## src/rtl/nn_fixed_pkg.sv

```systemverilog
// Shared fixed-point constants and FSM state type for the weight and bias banks.
// Default format is Q6.10 on a 16-bit signed word.
package nn_fixed_pkg;

  localparam int DATA_W_DEF = 16;
  localparam int FRAC_W_DEF = 10;

  localparam logic [DATA_W_DEF-1:0] ONE  = 16'h0400;
  localparam logic [DATA_W_DEF-1:0] HALF = 16'h0200;
  localparam logic [DATA_W_DEF-1:0] QMAX = 16'h7FFF;
  localparam logic [DATA_W_DEF-1:0] QMIN = 16'h8000;

  typedef enum logic {
    IDLE = 1'b0,
    INIT = 1'b1
  } wb_state_e;

endpackage

```

## src/rtl/weight_sat_add.sv

```systemverilog
// Combinational signed weight + delta adder, shared by the weight and bias banks.
// WEIGHT_BANK_SAT_EN selects clamping on overflow; otherwise the sum wraps.
module weight_sat_add #(
  parameter int DATA_W = 16
) (
  input  logic [DATA_W-1:0] a,
  input  logic [DATA_W-1:0] b,
  output logic [DATA_W-1:0] y
);

`ifdef WEIGHT_BANK_SAT_EN
  logic [DATA_W:0] sum_ext;

  assign sum_ext = {a[DATA_W-1], a} + {b[DATA_W-1], b};

  // Overflow shows up as disagreement between the guard bit and the result sign.
  always_comb begin
    y = sum_ext[DATA_W-1:0];
    if (sum_ext[DATA_W] != sum_ext[DATA_W-1])
      y = sum_ext[DATA_W] ? {1'b1, {(DATA_W-1){1'b0}}} : {1'b0, {(DATA_W-1){1'b1}}};
  end
`else
  assign y = a + b;
`endif

endmodule

```

## src/rtl/weight_bank.sv

```systemverilog
// Bank of NUM_W signed fixed-point trainable weights: INIT sweep, streamed delta
// updates, flat export and a registered read port. Optional: WEIGHT_BANK_SAT_EN.
module weight_bank
  import nn_fixed_pkg::*;
#(
  parameter int DATA_W = DATA_W_DEF,
  parameter int FRAC_W = FRAC_W_DEF,
  parameter int NUM_W  = 4,
  parameter int IDX_W  = 3,
  parameter logic [DATA_W-1:0] INIT_VAL = DATA_W'(1) << (FRAC_W - 1)
) (
  input  logic                     clk,
  input  logic                     reset,
  input  logic                     init_start,
  output logic                     busy,
  output logic                     init_done,
  input  logic                     upd_valid,
  output logic                     upd_ready,
  input  logic [IDX_W-1:0]         upd_idx,
  input  logic [DATA_W-1:0]        upd_delta,
  input  logic                     upd_last,
  output logic                     upd_done,
  output logic                     err_idx,
  input  logic [IDX_W-1:0]         rd_idx,
  output logic [DATA_W-1:0]        rd_data,
  output logic [DATA_W*NUM_W-1:0]  w_flat
);

  localparam logic [IDX_W-1:0] LAST_IDX = IDX_W'(NUM_W - 1);

  wb_state_e                      state;
  logic [IDX_W-1:0]               cnt;
  logic [NUM_W-1:0][DATA_W-1:0]   w;
  logic [NUM_W-1:0][DATA_W-1:0]   sum;
  logic                           upd_fire;
  logic                           idx_ok;
  logic                           rd_ok;
  logic [DATA_W-1:0]              rd_mux;

  assign upd_ready = (state == IDLE) & ~init_start & ~reset;
  assign upd_fire  = upd_valid & upd_ready;
  assign idx_ok    = int'(upd_idx) < NUM_W;
  assign rd_ok     = int'(rd_idx) < NUM_W;
  assign w_flat    = w;

  // Each lane adds the broadcast delta to its own registered value, so
  // back-to-back beats to the same lane accumulate naturally.
  for (genvar k = 0; k < NUM_W; k++) begin : g_lane
    logic              hit_init;
    logic              hit_upd;
    logic [DATA_W-1:0] w_q;

    assign hit_init = (state == INIT) && (cnt == IDX_W'(k));
    assign hit_upd  = upd_fire && (upd_idx == IDX_W'(k));
    assign w[k]     = w_q;

    weight_sat_add #(.DATA_W(DATA_W)) u_add (
      .a (w_q),
      .b (upd_delta),
      .y (sum[k])
    );

    always_ff @(posedge clk) begin
      if (reset)         w_q <= '0;
      else if (hit_init) w_q <= INIT_VAL;
      else if (hit_upd)  w_q <= sum[k];
    end
  end

  always_ff @(posedge clk) begin
    if (reset) begin
      state     <= IDLE;
      cnt       <= '0;
      busy      <= 1'b0;
      init_done <= 1'b0;
      upd_done  <= 1'b0;
      err_idx   <= 1'b0;
    end else begin
      init_done <= 1'b0;
      upd_done  <= upd_fire & upd_last;
      if (upd_fire && !idx_ok) err_idx <= 1'b1;
      case (state)
        IDLE: begin
          if (init_start) begin
            state <= INIT;
            cnt   <= '0;
            busy  <= 1'b1;
          end
        end
        INIT: begin
          cnt <= cnt + 1'b1;
          if (cnt == LAST_IDX) begin
            state     <= IDLE;
            busy      <= 1'b0;
            init_done <= 1'b1;
          end
        end
        default: state <= IDLE;
      endcase
    end
  end

  always_comb begin
    rd_mux = '0;
    for (int k = 0; k < NUM_W; k++)
      if (rd_idx == IDX_W'(k)) rd_mux = w[k];
  end

  // Read samples the pre-edge weights, so a same-edge write is not visible yet.
  always_ff @(posedge clk) begin
    if (reset) rd_data <= '0;
    else       rd_data <= rd_ok ? rd_mux : '0;
  end

endmodule
```

## config.mk

```make
export PLATFORM = ihp-sg13g2
export DESIGN_NAME = weight_bank
export DESIGN_NICKNAME = d
export VERILOG_FILES = /design/src/rtl/nn_fixed_pkg.sv /design/src/rtl/weight_sat_add.sv /design/src/rtl/weight_bank.sv
export SDC_FILE = /design/constraint.sdc
export NUM_CORES = 1
export LEC_CHECK = 0
export ABC_AREA = 1
export BUFFER_PORTS_ARGS = -buffer_cell sg13g2_buf_4
export CAP_MARGIN = 20
export CORE_MARGIN = 30
export CORE_UTILIZATION = 40
export CTS_CLUSTER_SIZE = 4
export DETAILED_ROUTE_END_ITERATION = 7
export PLACE_DENSITY_LB_ADDON = 0.1
export SETUP_SLACK_MARGIN = 0.15
export SLEW_MARGIN = 20
export SYNTH_ARGS = -nofsm -noshare
export SYNTH_HDL_FRONTEND = slang
export SYNTH_SLANG_ARGS = --single-unit
```

## constraint.sdc

```tcl
create_clock -name clk -period 2.4 [get_ports clk]
set_input_delay 0.48 -clock clk [delete_from_list [all_inputs] [get_ports clk]]
set_output_delay 0.48 -clock clk [all_outputs]
set_load 0.05 [all_outputs]
```

==> results.yml <==
timing:
  hold_violations: 0
  slew_viol_final: 0
  period_minus_slack_ps: 1920
  drv_fanout: 1
  rsz0062_at_grt: "false"
  tns_ps: 0
  setup-violations-final: 0
  fmax_mhz: 521
  worstMarginPinSlew_ps: 400
  fin_crit_sh_pct: 80.0
  clock_skew_ps: 4.90
  relSlewSlack_pct: 84.0
yosys:
  ys_seq_area_share_pct: 38.7
  synth_ff_type: "dfrbpq_1"
  synth_cell_types: 28
  ys_seq_elements: 88
  syn-cell-area_um2: 11100
  netlist_instances: 861
  ys_warn_count: 1
  avgSynthCellArea_um2: 12.9
power_and_ir_drop:
  pwr_density_cell_nw_per_um2: 271
  p_leak_uw: 0.926
  ir_worst_vdd_mv: 4.61
floorplan:
  coreArea_um2: 27700
  die_h_um: 227
  tap_cells: 0
  num_rows: 44
  die_x_um: 227
  boundaryPins: 112
  start_util_pct: 40.2
  fp.dieArea_um2: 51500
cts:
  postCtsSetupBuffers: 0
  clk_path_buf_depth: 2
  h-tree-depth: 4
  cts_tree: "built"
  clk_latency_ps: 300
  clkSinkCount: 88
  hold_buffers: 0
  clk_pin_slew_ps: 30
  cts-root-buf: "buf_8"
  cts_resized: 0
  cts_made_buffers: 17
setup_path:
  cpLargestDelayFamily: "simple AND/OR/NAND/NOR gates"
  required_ps: 2580
  slowest_stage: "dfrbpq_1"
  path_max_fanout: 5
  arrival_ps: 2100
  critical_path.startpoint: "g_lane[1].w_q[0]"
  path_cells: "nand2_1, inv_2, a21oi_2, nand2_2, nand3_1, nand3_1, nand3_1, nand2_2, nand3_1, nand2_2, nand3_1, nand2_2, nand3_1, nand2_2, nand3_1, nand2_2, nand2_2, nand2_1, nand2_1, a21oi_2"
  max_stage_delay_ps: 250
  critPathKind: "reg -> reg"
  reg2reg_from: "g_lane[1].w_q[0]"
  worstSetupStartpointType: "register"
  worst_setup_path_end_kind: "register"
  cp_num_buf_inv: 1
status:
  failed_checks: "max-fanout violations"
  outcome: "finished, violations left"
place:
  post_dp_cell_area_um2: 13300
  port_buffers: 111
  place_congestion: 0.534
  dpl.hpwl_um: 22600
route:
  drt_iter0_markers: 226
  num_vias: 5815
  drc: 0
  via_per_inst: 5.34
  first_pass_iters: 4
  finalWirelength_um: 26900
  wl_per_cell_um: 24.8
  ant_nets: 0
grt:
  antenna_found_initial: 0
  grt_max_degree: 17
  grt_use_total_pct: 7.00
  overflow: 0
  grt_pass1_vias: 5734
  grt_pass1_wl_um: 39900
hold_path:
  holdCritPathClass: "reg -> reg"
  hold_start: "busy"
finish:
  syn_to_final_growth_pct: 26.3
  layout.nets: 1109
  fin_area_um2: 14100
  fillers: 1717
  insertedDiodeCount: 0
  final_common_cell: "nand2_1"
  final_cell_mix: "nand2_1 (169), a21oi_1 (120), buf_4 (112)"
  layout-drive-gt1-share_pct: 17.0
job:
  max-cap-violations: 0
cells in the mapped netlist (3+ instances only):
cell | n | share of area, %
a21oi_1 | 120 | 9.8
a21oi_2 | 8 | 1.0
a22oi_1 | 32 | 3.1
and3_1 | 4 | 0.46
buf_1 | 20 | 1.3
buf_4 | 4 | 0.52
buf_8 | 5 | 1.1
dfrbpq_1 | 88 | 39
inv_1 | 101 | 4.9
inv_2 | 4 | 0.26
nand2_1 | 169 | 11
nand2_2 | 31 | 3.0
nand2b_1 | 76 | 6.2
nand2b_2 | 10 | 1.3
nand3_1 | 51 | 4.2
nand3b_1 | 4 | 0.46
nor2_1 | 21 | 1.4
nor2b_1 | 6 | 0.49
nor3_1 | 5 | 0.41
nor4_1 | 3 | 0.29
o21ai_1 | 60 | 4.9
xnor2_1 | 14 | 1.8
xor2_1 | 20 | 2.6
area by class of cell:
class	instances	area (µm²)	share of cell area (%)
Clock buffer	17	749	5.33
Clock inverter	8	43.5	0.310
Inverter	106	590	4.19
Multi-Input combinational cell	636	5860	41.7
Sequential cell	88	4310	30.7
Tie cell	88	639	4.54
Timing Repair Buffer	145	1870	13.3
stage by stage:
| step | util [%] | std cells | total power (µW) | hold slack (ps) | setup slack, ps |
|---|---|---|---|---|---|
| final | 50.7 | 1088 | 3810 | 299 | 480 |
| after global routing | 50.7 | 1088 | 3930 | 311 | 253 |
| after CTS | 50.7 | 1088 | 3840 | 299 | 494 |
| after detailed placement | 47.9 | 1063 | 2320 | 292 | 180 |
| after global placement | 47.9 | 1063 | 2320 | 283 | 213 |
| after floorplan | - | 948 | 2230 | 300 | 188 |
routing by layer:
layer,wire length [µm],vias up,track usage [%]
Metal5,1,-,0
Metal3,12800,70,12.2
Metal2,13600,2504,16.0
Metal1,-,3239,-
Metal4,521,2,0.0767
registers in the layout (all words and copies together) (netlist names):
name and count:
g_lane.w_q 64, rd_data 16, cnt 3, busy 1
err_idx 1, init_done 1, state 1, upd_done 1
worst min-delay path: stages, from the launching register on:
cell	delay (ps)
dfrbpq_1	180
a21oi_1	50
nor2_1	40
worst paths after layout:
check	end	slack, ps	depth (start not counted)
setup / recovery	g_lane[1].w_q[15]	480	20
hold / removal	busy	300	2
setup reg to reg	g_lane[1].w_q[15]	480	20
hold reg to reg	busy	300	2
cell families (layout without fill, tap and decap cells):
logic type / count (synthesis) / count (layout) / share of synthesized area, %
simple gates: 382 / 382 / 29.4
xor+xnor: 34 / 34 / 4.43
other cells: 1 / 88 / 0.0652
compound gates: 220 / 220 / 18.8
flops: 88 / 88 / 38.7
buf+inv: 136 / 276 / 8.59
power by group:
part           switching [µW]  internal, µW
clock network             492          1010
registers                13.3          2010
logic                     184           103
Note: power is estimated with default switching activity, not from simulation.
